## src/rtl/alu_req_arbiter.sv

```systemverilog
`default_nettype none
// ============================================================================
//  Module      : alu_req_arbiter
//  Description : Shares one sequential ALU (start/finish handshake) between
//                two requesters. Round-robin arbitration, operand latching,
//                divide-by-zero short-circuit and WAIT timeout handling.
//  Ports       : clk, rst_b (async, active-high)
//                req0/1, op0/1, x0/y0, x1/y1   - requester inputs
//                ack0/1, res0/1, err0/1        - per-requester responses
//                alu_start, alu_s, alu_x, alu_y, alu_finish, alu_res - ALU side
//                busy, owner                   - status
//  Revision    : 1.0 - initial release
// ============================================================================
module alu_req_arbiter #(
    parameter int W       = 8,
    parameter int TIMEOUT = 63
) (
    input  logic           clk,
    input  logic           rst_b,
    input  logic           req0,
    input  logic           req1,
    input  logic [1:0]     op0,
    input  logic [1:0]     op1,
    input  logic [W-1:0]   x0,
    input  logic [W-1:0]   y0,
    input  logic [W-1:0]   x1,
    input  logic [W-1:0]   y1,
    output logic           ack0,
    output logic           ack1,
    output logic [2*W-1:0] res0,
    output logic [2*W-1:0] res1,
    output logic           err0,
    output logic           err1,
    output logic           alu_start,
    output logic [1:0]     alu_s,
    output logic [W-1:0]   alu_x,
    output logic [W-1:0]   alu_y,
    input  logic           alu_finish,
    input  logic [2*W-1:0] alu_res,
    output logic           busy,
    output logic           owner
);

    localparam logic [1:0] S_IDLE  = 2'd0;
    localparam logic [1:0] S_START = 2'd1;
    localparam logic [1:0] S_WAIT  = 2'd2;
    localparam logic [1:0] S_RESP  = 2'd3;

    localparam logic [1:0] C_OP_DIV  = 2'b11;
    // Counter value in the last permitted WAIT cycle (counter counts from 0).
    localparam logic [7:0] C_TO_LAST = 8'(TIMEOUT - 1);

    logic [1:0]     r_state;
    logic [1:0]     w_next;
    logic           r_ptr;
    logic [7:0]     r_cnt;

    logic           w_grant_vld;
    logic           w_gnt;
    logic [1:0]     w_op;
    logic [W-1:0]   w_x;
    logic [W-1:0]   w_y;
    logic           w_div0;
    logic           w_timeout;
    logic           w_ld_en;
    logic           w_ld_port;
    logic [2*W-1:0] w_ld_res;
    logic           w_ld_err;

    // Arbitration: a lone request wins outright, a tie goes to the pointer.
    assign w_grant_vld = req0 | req1;
    assign w_gnt       = (req0 & req1) ? r_ptr : req1;
    assign w_op        = w_gnt ? op1 : op0;
    assign w_x         = w_gnt ? x1  : x0;
    assign w_y         = w_gnt ? y1  : y0;
    assign w_div0      = (w_op == C_OP_DIV) && (w_y == '0);
    assign w_timeout   = (r_cnt == C_TO_LAST);

    // Result/error load happens on the transition into RESP. In IDLE the
    // owner register is not yet updated, so the fresh grant index is used.
    always_comb begin
        w_ld_en   = 1'b0;
        w_ld_port = owner;
        w_ld_res  = '0;
        w_ld_err  = 1'b1;
        case (r_state)
            S_IDLE: begin
                w_ld_port = w_gnt;
                w_ld_en   = w_grant_vld && w_div0;
            end
            S_WAIT: begin
                // Finish takes priority over a coincident timeout.
                if (alu_finish) begin
                    w_ld_en  = 1'b1;
                    w_ld_res = alu_res;
                    w_ld_err = 1'b0;
                end else begin
                    w_ld_en  = w_timeout;
                end
            end
            default: ;
        endcase
    end

    // State register
    always_ff @(posedge clk or posedge rst_b) begin
        if (rst_b) begin
            r_state <= S_IDLE;
        end else begin
            r_state <= w_next;
        end
    end

    // Next-state logic
    always_comb begin
        w_next = r_state;
        case (r_state)
            S_IDLE: begin
                if (w_grant_vld) begin
                    w_next = w_div0 ? S_RESP : S_START;
                end
            end
            S_START: w_next = S_WAIT;
            S_WAIT: begin
                if (alu_finish || w_timeout) begin
                    w_next = S_RESP;
                end
            end
            S_RESP:  w_next = S_IDLE;
            default: w_next = S_IDLE;
        endcase
    end

    // Moore output decodes
    always_comb begin
        alu_start = (r_state == S_START);
        busy      = (r_state != S_IDLE);
        ack0      = (r_state == S_RESP) && (owner == 1'b0);
        ack1      = (r_state == S_RESP) && (owner == 1'b1);
    end

    // Datapath registers
    always_ff @(posedge clk or posedge rst_b) begin
        if (rst_b) begin
            r_ptr <= 1'b0;
            r_cnt <= '0;
            owner <= 1'b0;
            alu_s <= '0;
            alu_x <= '0;
            alu_y <= '0;
            res0  <= '0;
            res1  <= '0;
            err0  <= 1'b0;
            err1  <= 1'b0;
        end else begin
            if ((r_state == S_IDLE) && w_grant_vld) begin
                alu_s <= w_op;
                alu_x <= w_x;
                alu_y <= w_y;
                owner <= w_gnt;
                r_ptr <= ~w_gnt;
            end
            if (r_state == S_START) begin
                r_cnt <= '0;
            end else if ((r_state == S_WAIT) && !alu_finish && !w_timeout) begin
                r_cnt <= r_cnt + 8'd1;
            end
            if (w_ld_en) begin
                if (w_ld_port) begin
                    res1 <= w_ld_res;
                    err1 <= w_ld_err;
                end else begin
                    res0 <= w_ld_res;
                    err0 <= w_ld_err;
                end
            end
        end
    end

endmodule
`default_nettype wire
```

## config.mk

```make
export PLATFORM = asap7
export DESIGN_NAME = alu_req_arbiter
export DESIGN_NICKNAME = d
export VERILOG_FILES = /design/src/rtl/alu_req_arbiter.sv
export SDC_FILE = /design/constraint.sdc
export NUM_CORES = 1
export LEC_CHECK = 0
export BUFFER_PORTS_ARGS = -buffer_cell BUFx2_ASAP7_75t_R
export CORE_MARGIN = 3
export CORE_UTILIZATION = 51
export CORNER = TC
export CTS_CLUSTER_SIZE = 24
export DETAILED_ROUTE_END_ITERATION = 16
export GPL_TIMING_DRIVEN = 0
export PLACE_DENSITY_LB_ADDON = 0.08
export SETUP_SLACK_MARGIN = 15.0
export SLEW_MARGIN = 20
export SYNTH_ARGS = -nofsm -noshare
export SYNTH_HDL_FRONTEND = slang
export SYNTH_SLANG_ARGS = --single-unit
```

## constraint.sdc

```tcl
# times in ps, capacitances in fF
create_clock -name clk -period 340 [get_ports clk]
set_clock_uncertainty 15 [all_clocks]
set_input_delay 17 -clock clk [delete_from_list [all_inputs] [get_ports clk]]
set_output_delay 17 -clock clk [all_outputs]
set_load 5 [all_outputs]
```

Word level (Yosys, flattened, before mapping)

Index checks and enable logic that the tools add are counted.

Eq/ne operators: 7
Reductions and logical operators: 17
Add/sub/neg operators: 1
Mux-type cells: 17
Bitwise logic cells: 5

Operator list:

| kind                                                                   | number |
|---|---|
| 16-bit 2-to-1 mux                                                      | 2 |
| 8-bit 2-to-1 mux                                                       | 4 |
| 8-bit by 1-bit adder with 8-bit output (second input constant)         | 1 |
| 8-bit by 6-bit equality test with 1-bit output (second input constant) | 1 |
| 8-bit logical NOT                                                      | 1 |
| 2-bit 2-to-1 mux                                                       | 4 |
| 2-bit one-hot mux with 4 select lines                                  | 1 |
| 1-bit logical AND                                                      | 7 |
| 2-bit equality test (second input constant)                            | 3 |
| 2-bit AND reduction                                                    | 3 |
| 1-bit 2-to-1 mux                                                       | 5 |
| 2-bit != test (second input constant)                                  | 2 |
| 2-bit nonzero test                                                     | 2 |
| 1-bit inverter                                                         | 3 |
| 2-bit by 1-bit equality test with 1-bit output (second input constant) | 1 |
| 1-bit logical NOT                                                      | 2 |
| 2-bit logical NOT                                                      | 1 |
| 1-bit one-hot mux with 2 select lines                                  | 1 |
| 1-bit AND                                                              | 1 |
| 1-bit logical OR                                                       | 1 |
| 1-bit OR                                                               | 1 |

Output and inout port bits: 57
Flip-flop bits (word level): 64
Input port bits: 57
Logic and storage cells: 58

Depth between registers and ports, before layout

Gate-level depths: netlist of the first run.

Depth in word-level cells: 8
Gate-level depth with buffers: 8
Mapped depth without buffers: 5

Worst setup path after synthesis of the first run

No wires, ideal clock.

Kind: register to register
From: register r_ptr
To: register res1[0]
Setup time: 19.7 ps
Period minus slack after synthesis: 338.8 ps
Stages on the path, launching flop included: 8
Setup slack: 1.2 ps
Arrival time: 304.1 ps
Buffers on the path: 2
Required time: 305.3 ps
Cells stage by stage: DFFASRHQNx1 -> NAND2x1 -> AND5x1 -> AO21x1 -> BUFx3 -> AND3x1 -> BUFx2 -> OA211x2

Cells in the longest elaborated chain, start to end: 7
Elaborated cells on any way between the ends: 10
Classes of those cells: 1 x eq/ne; 5 x mux; 4 x reduce/logical

Ends and longest elaborated chain:

| what                                                            | line   | text |
|---|---|---|
| start, declared                                                 | 55     | `logic r_ptr;` |
| start signal, assigned                                          | 161    | `r_ptr <= ~w_gnt;` |
| 1-bit 2-to-1 mux *                                              | 72     | `assign w_gnt = (req0 & req1) ? r_ptr : req1;` |
| 8-bit 2-to-1 mux / 2-bit 2-to-1 mux (equally long branches)     | 75, 73 |  |
| 8-bit logical NOT / 2-bit equality test (equally long branches) | 76     | `assign w_div0 = (w_op == C_OP_DIV) && (w_y == '0);` |
| 1-bit logical AND                                               | 76     |  |
| 1-bit logical AND                                               | 89     | `w_ld_en = w_grant_vld && w_div0;` |
| 1-bit one-hot mux with 2 select lines                           | 86     | `case (r_state)` |
| 2-bit AND reduction (no line) *                                 | n/a    |  |
| end signal, assigned                                            | 170    | `res1 <= w_ld_res;` |
| end, declared                                                   | 31     | `output logic [2*W-1:0] res1,` |

Every way passes the cells marked *; elsewhere a longest branch is shown, timed or not.
A chain may end at the register's enable or synchronous reset.

Final worst setup path of the first run

From: register r_cnt[3]
To: register res0[7]

Cells in the longest elaborated chain, start to end: 4

Ends and longest elaborated chain:

| what                                           | line | text |
|---|---|---|
| start, declared                                | 56   | `logic [7:0] r_cnt;` |
| start signal, assigned                         | 166  | `r_cnt <= r_cnt + 8'd1;` |
| 8-bit by 6-bit equality test with 1-bit output | 77   | `assign w_timeout = (r_cnt == C_TO_LAST);` |
| 1-bit 2-to-1 mux                               | 93   | `if (alu_finish) begin` |
| 1-bit one-hot mux with 2 select lines          | 86   |  |
| 2-bit AND reduction (no line)                  | n/a  |  |
| end signal, assigned                           | 173  | `res0 <= w_ld_res;` |
| end, declared                                  | 30   | `output logic [2*W-1:0] res0,` |

No other way between the ends.

==> flow_summary.toml, run 1 <==
[status]
outcome = "finished clean"

[sta]
finalCritPeriodShare_pct = 97.25
setup_viol = 0
hold_violations = 0
slew_headroom_pct = 53.15
max_freq_mhz = 3024
timing.hold.ws_ps = 7.513
min_period_ps = 330.7
maxSlewViolCount = 0
tightest_slew_ps = 149.9
rsz0062_at_grt = "yes"

[run]
maxCapViolations = 0

[die]
fp-row-count = 42
dieHeight_um = 17.68
initial_core_util_pct = 52.88
fp.dieArea_um2 = 312.7
design.core.area_um2 = 131.7
ios = 114
dieWidth_um = 17.68

[cells_and_area]
post-route-util_pct = 71.72
fill_cells = 684
layout_commonest_cell = "BUFx2"
multi_input_area_um2 = 38.96
diodes = 0
design_area_um2 = 94.42
final_cell_mix = "218 x BUFx2, 65 x OA211x2, 64 x DFFASRHQNx1, 64 x TIEHIx1, 61 x INVx1"
layoutNonFillerInstCount = 914
fin_nets = 882
syn_to_final_growth_pct = 35.62
drive_gt1_share_pct = 54.82
final-seq-area_um2 = 24.26

[detailed_routing]
routed_wirelength_um = 2153
wl_per_cell_um = 2.356
drtIter0Drc = 164
ant_nets = 0
vias = 6607
avgViaCountPerCell = 7.229
drc = 0
first_pass_iters = 4

[grt]
overflow = 0
grt_start_max_net_pins = 33
grt_pass1_vias = 5869
grt_pass1_wl_um = 3233
grt_usage_pct = 8.007

[pwr]
p_leak_nw = 74.96
power.density_nw_per_um2 = 18050
swShare_pct = 43.03
p_int_uw = 970.9
clockPowerShare_pct = 10.5
power_switching_uw = 733.3
vdd_drop_max_mv = 5.820
seq_power_share_pct = 19.2
p_comb_share_pct = 70.3
power_mw = 1.704

[clock_tree]
cts_buffers = 9
numClockSinks = 64
root_buffer = "BUFx4"
cts_tree = "done"
clk_pin_slew_ps = 21
clk_latency_ps = 63
clock_path_buffers = 2
h-tree-depth = 3

[critical_path]
crit_slowest_cell = "DFFASRHQNx1"
cp_cell_sequence = "OR5x1 -> OA21x2 -> BUFx6f -> OR4x1 -> OA211x2 -> OA211x2"
r2r_start = "r_cnt[3]"
worstSetupPathType = "register to register"
r2r_slack_ps = 9
cp-start-kind = "register"
crit_arrival_ps = 373
reg2reg_to = "res0[7]"
slowest_delay_ps = 63
crit_top_cell = "OA211x2"
crit_path_end_kind = "register"
crit_fanout = 10
required_ps = 382
reg2reg_depth = 6

[synth]
synth_seq_cells = 64
synth_cell_types = 32
syn_inst = 536
syn_area_um2 = 69.62
yosys_warnings = 1
avgSynthCellArea_um2 = 0.1299
yosysSeqAreaShare_pct = 34.85

[placement]
dp.cells = 796
dpl_cell_area_um2 = 83.44
place.gp.congestion = 0.5773
hpwl_um = 1571
port_buffers = 112

[min_path]
hold_class = "input pin to async pin"
per-layer routing:
layer  up-vias  GRT usage, %  routed length, µm
M1        2441             -                  -
M2        3542         16.44                684
M6           0             0                  0
M3         565         15.18                999
M5           0         2.493                 79
M7           -             0                  0
M4          59         5.096                389
power groups by stage:
stage,registers [mW],logic (mW),clock network [mW]
finish,0.327,1.20,0.179
global route,0.331,1.25,0.187
CTS,0.327,1.15,0.180
detailed placement,0.337,1.09,0
global placement,0.335,1.08,0
floorplan,0.330,0.904,0
stage by stage:
stage	setup TNS (ps)	setup slack [ps]
2_1_floorplan	0	15.69
4_1_cts	0	5.951
3_5_place_dp	-340.6	-14.09
6_report	0	9.334
5_1_grt	0	3.470
3_3_place_gp	-260.5	-10.24
repair_timing:
action	4_1_cts	5_1_grt
cloned	0	0
gates resized for setup	20	19
endpoints found under the hold margin	52	0
pin swaps	4	2
setup endpoints to repair	36	36
hold buffers	81	0
setup buffers	8	13
synth_stat cells, drive strengths merged:
cell | n | share of area (%)
AO21 | 51 | 6.4
AND2 | 10 | 1.3
OA21 | 14 | 2.1
AO222 | 7 | 1.8
AOI21 | 3 | 0.50
DFFASRHQN | 64 | 35
OR5 | 3 | 0.50
AO33 | 2 | 0.42
OAI21 | 4 | 0.67
OA211 | 65 | 11
INV | 64 | 4.0
OR3 | 5 | 0.63
NAND2 | 42 | 5.4
NOR2 | 5 | 0.63
OA31 | 1 | 0.31
OR4 | 37 | 5.4
AO211 | 1 | 0.34
AOI221 | 2 | 0.59
AND5 | 1 | 0.17
AO31 | 17 | 5.7
TIEHI | 1 | 0.063
XOR2 | 2 | 0.46
BUF | 49 | 5.7
NAND3 | 1 | 0.23
AND4 | 18 | 2.6
AND3 | 20 | 2.5
OR2 | 47 | 5.9
cells by family (layout without fill, tap and decap cells):
kind of cell | count (synthesis) | count (layout) | share of synthesized area (%)
AOI/OAI and AO/OA | 167 | 167 | 29.63
xor gates and xnor gates | 2 | 2 | 0.4607
buffers and inverters | 113 | 344 | 9.738
DFF | 64 | 64 | 34.85
other | 1 | 64 | 0.06283
and+or+nand+nor | 189 | 189 | 25.26
how the worst max path moves through the flow:
stage / slack (ps) / depth (start not counted) / endpoint / startpoint
detailed placement: -14 / 6 / res0[9] / r_cnt[2]
finish: 9 / 6 / res0[7] / r_cnt[3]
CTS: 6 / 6 / res0[9] / r_cnt[1]
global placement: -10 / 6 / res0[7] / r_cnt[3]
global route: 3 / 6 / res0[7] / r_cnt[3]
floorplan: 16 / 7 / r_state[1] / r_ptr
registers in the layout, summed over array words and instances (netlist names):
register and flops:
r_state 2, r_ptr 1, res0 16, err0 1
owner 1, err1 1, alu_x 8, res1 16
alu_y 8, alu_s 2, r_cnt 8
critical path, delay by kind of cell (launching register included):
kind / cells / cell delay (ps)
AO/OA/AOI/OAI: 3 / 117
AND/OR/NAND/NOR: 2 / 101
flip-flops: 1 / 63
buffers and inverters: 1 / 26
cell type report:
cell class	count	share of cell area [%]
Tap cell	84	2.594
Buffer	49	5.142
Multi-Input combinational cell	358	41.26
Tie cell	64	2.965
Timing Repair Buffer	215	17.31
Sequential cell	64	25.69
Clock buffer	15	1.930
Clock inverter	1	0.07721
Inverter	64	3.027
(Power assumes the default switching activity.)
==> inputs of run 2 (changes only) <==
--- a/config.mk
+++ b/config.mk
@@ -7,7 +7,7 @@
 export LEC_CHECK = 0
 export BUFFER_PORTS_ARGS = -buffer_cell BUFx2_ASAP7_75t_R
 export CORE_MARGIN = 3
-export CORE_UTILIZATION = 51
+export CORE_UTILIZATION = 56
 export CORNER = TC
 export CTS_CLUSTER_SIZE = 24
 export DETAILED_ROUTE_END_ITERATION = 16
==> constraint.sdc (replaced) <==
# times in ps, capacitances in fF
create_clock -name clk -period 360 [get_ports clk]
set_clock_uncertainty 15 [all_clocks]
set_input_delay 18 -clock clk [delete_from_list [all_inputs] [get_ports clk]]
set_output_delay 18 -clock clk [all_outputs]
set_load 5 [all_outputs]
==> run 2 against run 1 <==
- first-iteration DRC count is 47% higher
- via count fell by 1.2%
- clock power shrank 13%
- combinational power is 9% lower
- count of clock-buffer cells in the layout down 3
- maximum frequency down 2.7%
- global-route usage is 0.43 points higher
- core utilization is 4.2 points higher
- setup slack better by 11 ps
- critical path depth increased by 1
- non-clock buffer count fell by 21
- sequential power decreased by 5%
==> flow_summary.toml, run 2 (synthesis gave the netlist of run 1 again) <==
[clock_tree]
cts_buffers = 9
cts_tree = "done"
clk_latency_ps = 64
numClockSinks = 64
h-tree-depth = 3
clock_path_buffers = 2
root_buffer = "BUFx4"
clk_pin_slew_ps = 24

[sta]
tightest_slew_ps = 145.9
fin_tns_setup_ps = 0
setup_viol = 0
finalCritPeriodShare_pct = 94.38
min_period_ps = 339.8
max_freq_mhz = 2943
rsz0062_at_grt = "no"
slew_headroom_pct = 54.39
maxSlewViolCount = 0
hold_violations = 0

[cells_and_area]
layout_commonest_cell = "BUFx2"
syn_to_final_growth_pct = 31.01
design_area_um2 = 91.21
largest_registers = "res0 x16, res1 x16"
final_cell_mix = "224 x BUFx2, 65 x OA211x2, 64 x DFFASRHQNx1, 64 x TIEHIx1, 61 x INVx1"
diodes = 0
drive_gt1_share_pct = 53.40
fill_cells = 601
multi_input_area_um2 = 38.77
final-seq-area_um2 = 24.26
fin_nets = 861

[critical_path]
worstSetupPathType = "register to register"
crit_path_end_kind = "register"
required_ps = 404
crit_arrival_ps = 383
critical-path-top-delay-family = "compound AO/OA/AOI/OAI gates"
r2r_start = "r_state[0]"
critPathBufInv = 2
crit_top_cell = "OA211x2"
cp-startpoint = "r_state[0]"
slowest_delay_ps = 60
cp-start-kind = "register"
crit_fanout = 10
crit_slowest_cell = "DFFASRHQNx1"
cp_cell_sequence = "BUFx4f -> OA211x2 -> AO31x2 -> BUFx2 -> OR4x1 -> OA211x2 -> OA211x2"

[die]
fp-row-count = 40
fp.dieArea_um2 = 294.1
dieHeight_um = 17.15
ios = 114
design.core.area_um2 = 120.1
dieWidth_um = 17.15
initial_core_util_pct = 57.95

[placement]
hpwl_um = 1557
port_buffers = 112
dpl_cell_area_um2 = 83.22
place.gp.congestion = 0.5667

[status]
outcome = "finished clean"

[detailed_routing]
wl_per_cell_um = 2.411
vias = 6530
avgViaCountPerCell = 7.345
drtIter0Drc = 241
first_pass_iters = 4
routed_wirelength_um = 2143
drc = 0
ant_nets = 0

[min_path]
hold_class = "input pin to async pin"

[pwr]
power_mw = 1.554
vdd_drop_max_mv = 9.265
power.density_nw_per_um2 = 17030
p_leak_nw = 69.76

[run]
maxCapViolations = 0

[grt]
grt_pass1_wl_um = 3193
grt_start_max_net_pins = 34
overflow = 0
grt_pass1_vias = 5941
grt_usage_pct = 8.434
[run 2: cell types whose count changed in the layout (fill, tap and decap cells not counted)]
cell     previous run  this run
AO21x1             50        51
AND5x1              0         1
AO21x2              1         0
BUFx10              2         1
BUFx12f             1         0
BUFx4f              3         1
BUFx2             218       224
BUFx3              30        14
BUFx6f             13         4
INVx3               2         3
BUFx8               2         1
INVx4               0         2
AND5x2              1         0
[run 2: repair_timing]
action,4_1_cts,5_1_grt
hold endpoints to repair,51,0
pin swaps,3,2
hold buffers,74,0
setup buffers,6,1
gates resized for setup,5,3
setup endpoints to repair,33,23
[run 2: power breakdown]
group / leakage, nW / switching (mW) / internal, mW
clock network: 2.05 / 0.0815 / 0.0731
logic: 57.7 / 0.569 / 0.520
registers: 10.0 / 0.0421 / 0.269
total: 69.8 / 0.692 / 0.861
[run 2: routing by layer]
layer,wire [µm],vias to the layer above,track usage (%)
M1,-,2399,-
M2,658,3517,16.52
M3,1013,548,16.49
M4,388,66,5.601
M5,83,0,2.717
M6,0,0,0
M7,0,-,0
[run 2: final cells by class]
class / instances / area share, %
multi-input combinational: 358 / 42.50
buffer: 49 / 4.396
tie: 64 / 3.069
inverter: 64 / 3.133
clock inverter: 4 / 0.3517
tap: 80 / 2.558
sequential: 64 / 26.60
clock buffer: 12 / 1.503
timing repair buffer: 194 / 15.89
[run 2: path summary, 6_finish.rpt]
check / slack (ps) / cells past startpoint / endpoint
min: 3 / 6 / alu_y[7]
max: 20 / 7 / res0[2]
min in group clk: 10 / 5 / alu_x[7]
min reg2reg: 59 / 2 / r_cnt[4]
max reg2reg: 20 / 7 / res0[2]
max in group asynchronous: 252 / 6 / res0[5]
[run 2: worst min-delay path, cell delays in order]
cell and delay (ps):
BUFx2 15, BUFx2 17, BUFx2 17, BUFx2 19
INVx3 8, BUFx16f 20
[run 2: metrics by stage]
step	std cells	utilization (%)	hold slack, ps	setup slack (ps)
final	889	75.92	3.072	20.22
after global routing	889	75.92	2.021	15.73
after CTS	888	75.70	3.985	17.83
after detailed placement	792	69.27	28.35	-14.43
after global placement	791	68.98	33.22	-12.03
after floorplan	599	-	16.48	21.23
==> inputs of run 3 (changes only) <==
--- a/config.mk
+++ b/config.mk
@@ -7,7 +7,7 @@
 export LEC_CHECK = 0
 export BUFFER_PORTS_ARGS = -buffer_cell BUFx2_ASAP7_75t_R
 export CORE_MARGIN = 3
-export CORE_UTILIZATION = 56
+export CORE_UTILIZATION = 51
 export CORNER = TC
 export CTS_CLUSTER_SIZE = 24
 export DETAILED_ROUTE_END_ITERATION = 16
==> constraint.sdc (replaced) <==
# times in ps, capacitances in fF
create_clock -name clk -period 270 [get_ports clk]
set_clock_uncertainty 15 [all_clocks]
set_input_delay 13.5 -clock clk [delete_from_list [all_inputs] [get_ports clk]]
set_output_delay 13.5 -clock clk [all_outputs]
set_load 5 [all_outputs]
==> run 3 against run 2 <==
- the flow now finishes with violations (negative setup slack)
- hold slack better by 2.5 ps
- via count rose by 4.3%
- first-iteration DRC count shrank 29%
- combinational power up 45%
- flip-flop and latch count unchanged
- maximum frequency increased by 2.8%
- sequential power is 34% higher
- global-route usage fell by 0.16 points
- non-clock buffer count up 45
- register-to-register slack got worse by 81 ps
- count of clock-buffer cells in the layout increased by 3
- critical path type unchanged
- critical endpoint is now res1[12]
==> flow_summary.toml, run 3 (synthesis gave the netlist of run 1 again) <==
[critical_path]
crit_fanout = 10
crit_path_end_kind = "register"
slowest_delay_ps = 71
crit_slowest_cell = "DFFASRHQNx1"
worstSetupPathType = "register to register"
cp-start-kind = "register"
crit_top_cell = "OA211x2"
r2r_slack_ps = -60
crit_arrival_ps = 373
cp_cell_sequence = "OR5x1 -> OA21x2 -> BUFx6f -> OR4x1 -> OA211x2 -> OA211x2"
required_ps = 313

[cells_and_area]
post-route-util_pct = 74.64
layoutNonFillerInstCount = 939
largest_registers = "res0 x16, res1 x16"
fin_nets = 907
final_cell_mix = "213 x BUFx2, 65 x OA211x2, 64 x DFFASRHQNx1, 64 x TIEHIx1, 61 x INVx1"
fill_cells = 634
diodes = 0
syn_to_final_growth_pct = 41.15
layout_commonest_cell = "BUFx2"
drive_gt1_share_pct = 56.61
design_area_um2 = 98.27

[sta]
max_freq_mhz = 3026
hold_violations = 0
tightest_slew_ps = 137.7
setup_viol = 42
slew_headroom_pct = 56.97
finalCritPeriodShare_pct = 122.4
rsz0062_at_grt = "yes"
min_period_ps = 330.5
maxSlewViolCount = 0
setup_ws_ps = -60.49

[die]
dieWidth_um = 17.68
initial_core_util_pct = 52.88
design.core.area_um2 = 131.7
ios = 114
dieHeight_um = 17.68
fp-row-count = 42
fp.dieArea_um2 = 312.7

[clock_tree]
clk_pin_slew_ps = 22
cts_tree = "done"
clock_path_buffers = 2
clk_latency_ps = 64
h-tree-depth = 3
numClockSinks = 64
root_buffer = "BUFx4"
cts_buffers = 9

[pwr]
clockPowerShare_pct = 10.2
seq_power_share_pct = 18.7
vdd_drop_max_mv = 7.605
power_switching_uw = 942.1
p_leak_nw = 81.96
power.density_nw_per_um2 = 22580
p_int_mw = 1.277
swShare_pct = 42.46
p_comb_share_pct = 71.1

[detailed_routing]
first_pass_iters = 4
avgViaCountPerCell = 7.252
vias = 6810
drtIter0Drc = 172
ant_nets = 0
drc = 0
routed_wirelength_um = 2260
wl_per_cell_um = 2.407

[grt]
grt_usage_pct = 8.270
overflow = 0
grt_pass1_vias = 6060
grt_pass1_wl_um = 3342
m4_usage_pct = 4.937
globalRoute.busiestLayer = "M3"
grt_start_max_net_pins = 35
use_m3_pct = 16.33
use_m2_pct = 16.30

[run]
maxCapViolations = 0

[status]
violations = "negative setup slack"
outcome = "complete, but fails checks"

[placement]
place.gp.congestion = 0.5764
dp.cells = 796
port_buffers = 112
dpl_cell_area_um2 = 84.07
hpwl_um = 1581

[min_path]
hold_class = "input pin to async pin"
-- run 3: cell type report --
cell class | instances | area (µm²) | area share [%]
Buffer | 49 | 5.861 | 5.964
Multi-Input combinational cell | 359 | 39.26 | 39.96
Timing Repair Buffer | 239 | 18.84 | 19.17
Clock buffer | 15 | 1.823 | 1.855
Clock inverter | 1 | 0.07290 | 0.07418
Inverter | 64 | 2.901 | 2.953
Tap cell | 84 | 2.449 | 2.493
Sequential cell | 64 | 24.26 | 24.69
Tie cell | 64 | 2.799 | 2.849
-- run 3: power groups by stage --
stage | combinational, mW | sequential [mW] | clock (mW)
2_1_floorplan | 1.16 | 0.416 | 0
3_3_place_gp | 1.38 | 0.422 | 0
3_5_place_dp | 1.39 | 0.423 | 0
4_1_cts | 1.52 | 0.414 | 0.227
5_1_grt | 1.64 | 0.420 | 0.238
6_report | 1.58 | 0.416 | 0.226
-- run 3: worst paths after layout --
kind	startpoint	endpoint	cells past startpoint
setup / recovery	r_cnt[3]	res1[12]	6
hold / removal	rst_b	alu_x[6]	6
setup reg to reg	r_cnt[3]	res1[12]	6
hold reg to reg	owner	owner	1
max in group asynchronous	rst_b	res0[4]	6
min in group clk	op1[1]	alu_s[1]	5
-- run 3: per-stage QoR --
step                power, mW  setup TNS, ps  hold slack (ps)  worst slack, ps
finish                  2.219          -2010            5.572           -60.49
global route            2.298          -2232            3.537           -66.30
CTS                     2.164          -2203            3.798           -67.19
detailed placement      1.817          -2788            24.81           -79.30
global placement        1.800          -2713            28.63           -78.49
floorplan               1.572          -1834            11.98           -51.31
-- run 3: timing repair --
| item | in CTS | in global routing |
|---|---|---|
| gates resized for setup | 40 | 24 |
| endpoints found under the setup margin | 61 | 62 |
| setup buffers | 22 | 17 |
| cloned | 2 | 3 |
| pin swaps | 26 | 14 |
| hold endpoints to repair | 50 | 0 |
| hold buffers | 84 | 0 |
-- run 3: worst max-delay path: cells and delay by family (launching register included) --
kind / cells / cell delay (ps)
AO/OA/AOI/OAI: 3 / 113
AND/OR/NAND/NOR: 2 / 97
flip-flops: 1 / 71
buffers and inverters: 1 / 26
-- run 3: per-layer routing --
metal	wire, µm	vias to the layer above
M6	0	0
M5	110	2
M2	720	3633
M4	364	93
M3	1065	589
M1	-	2493
M7	0	-
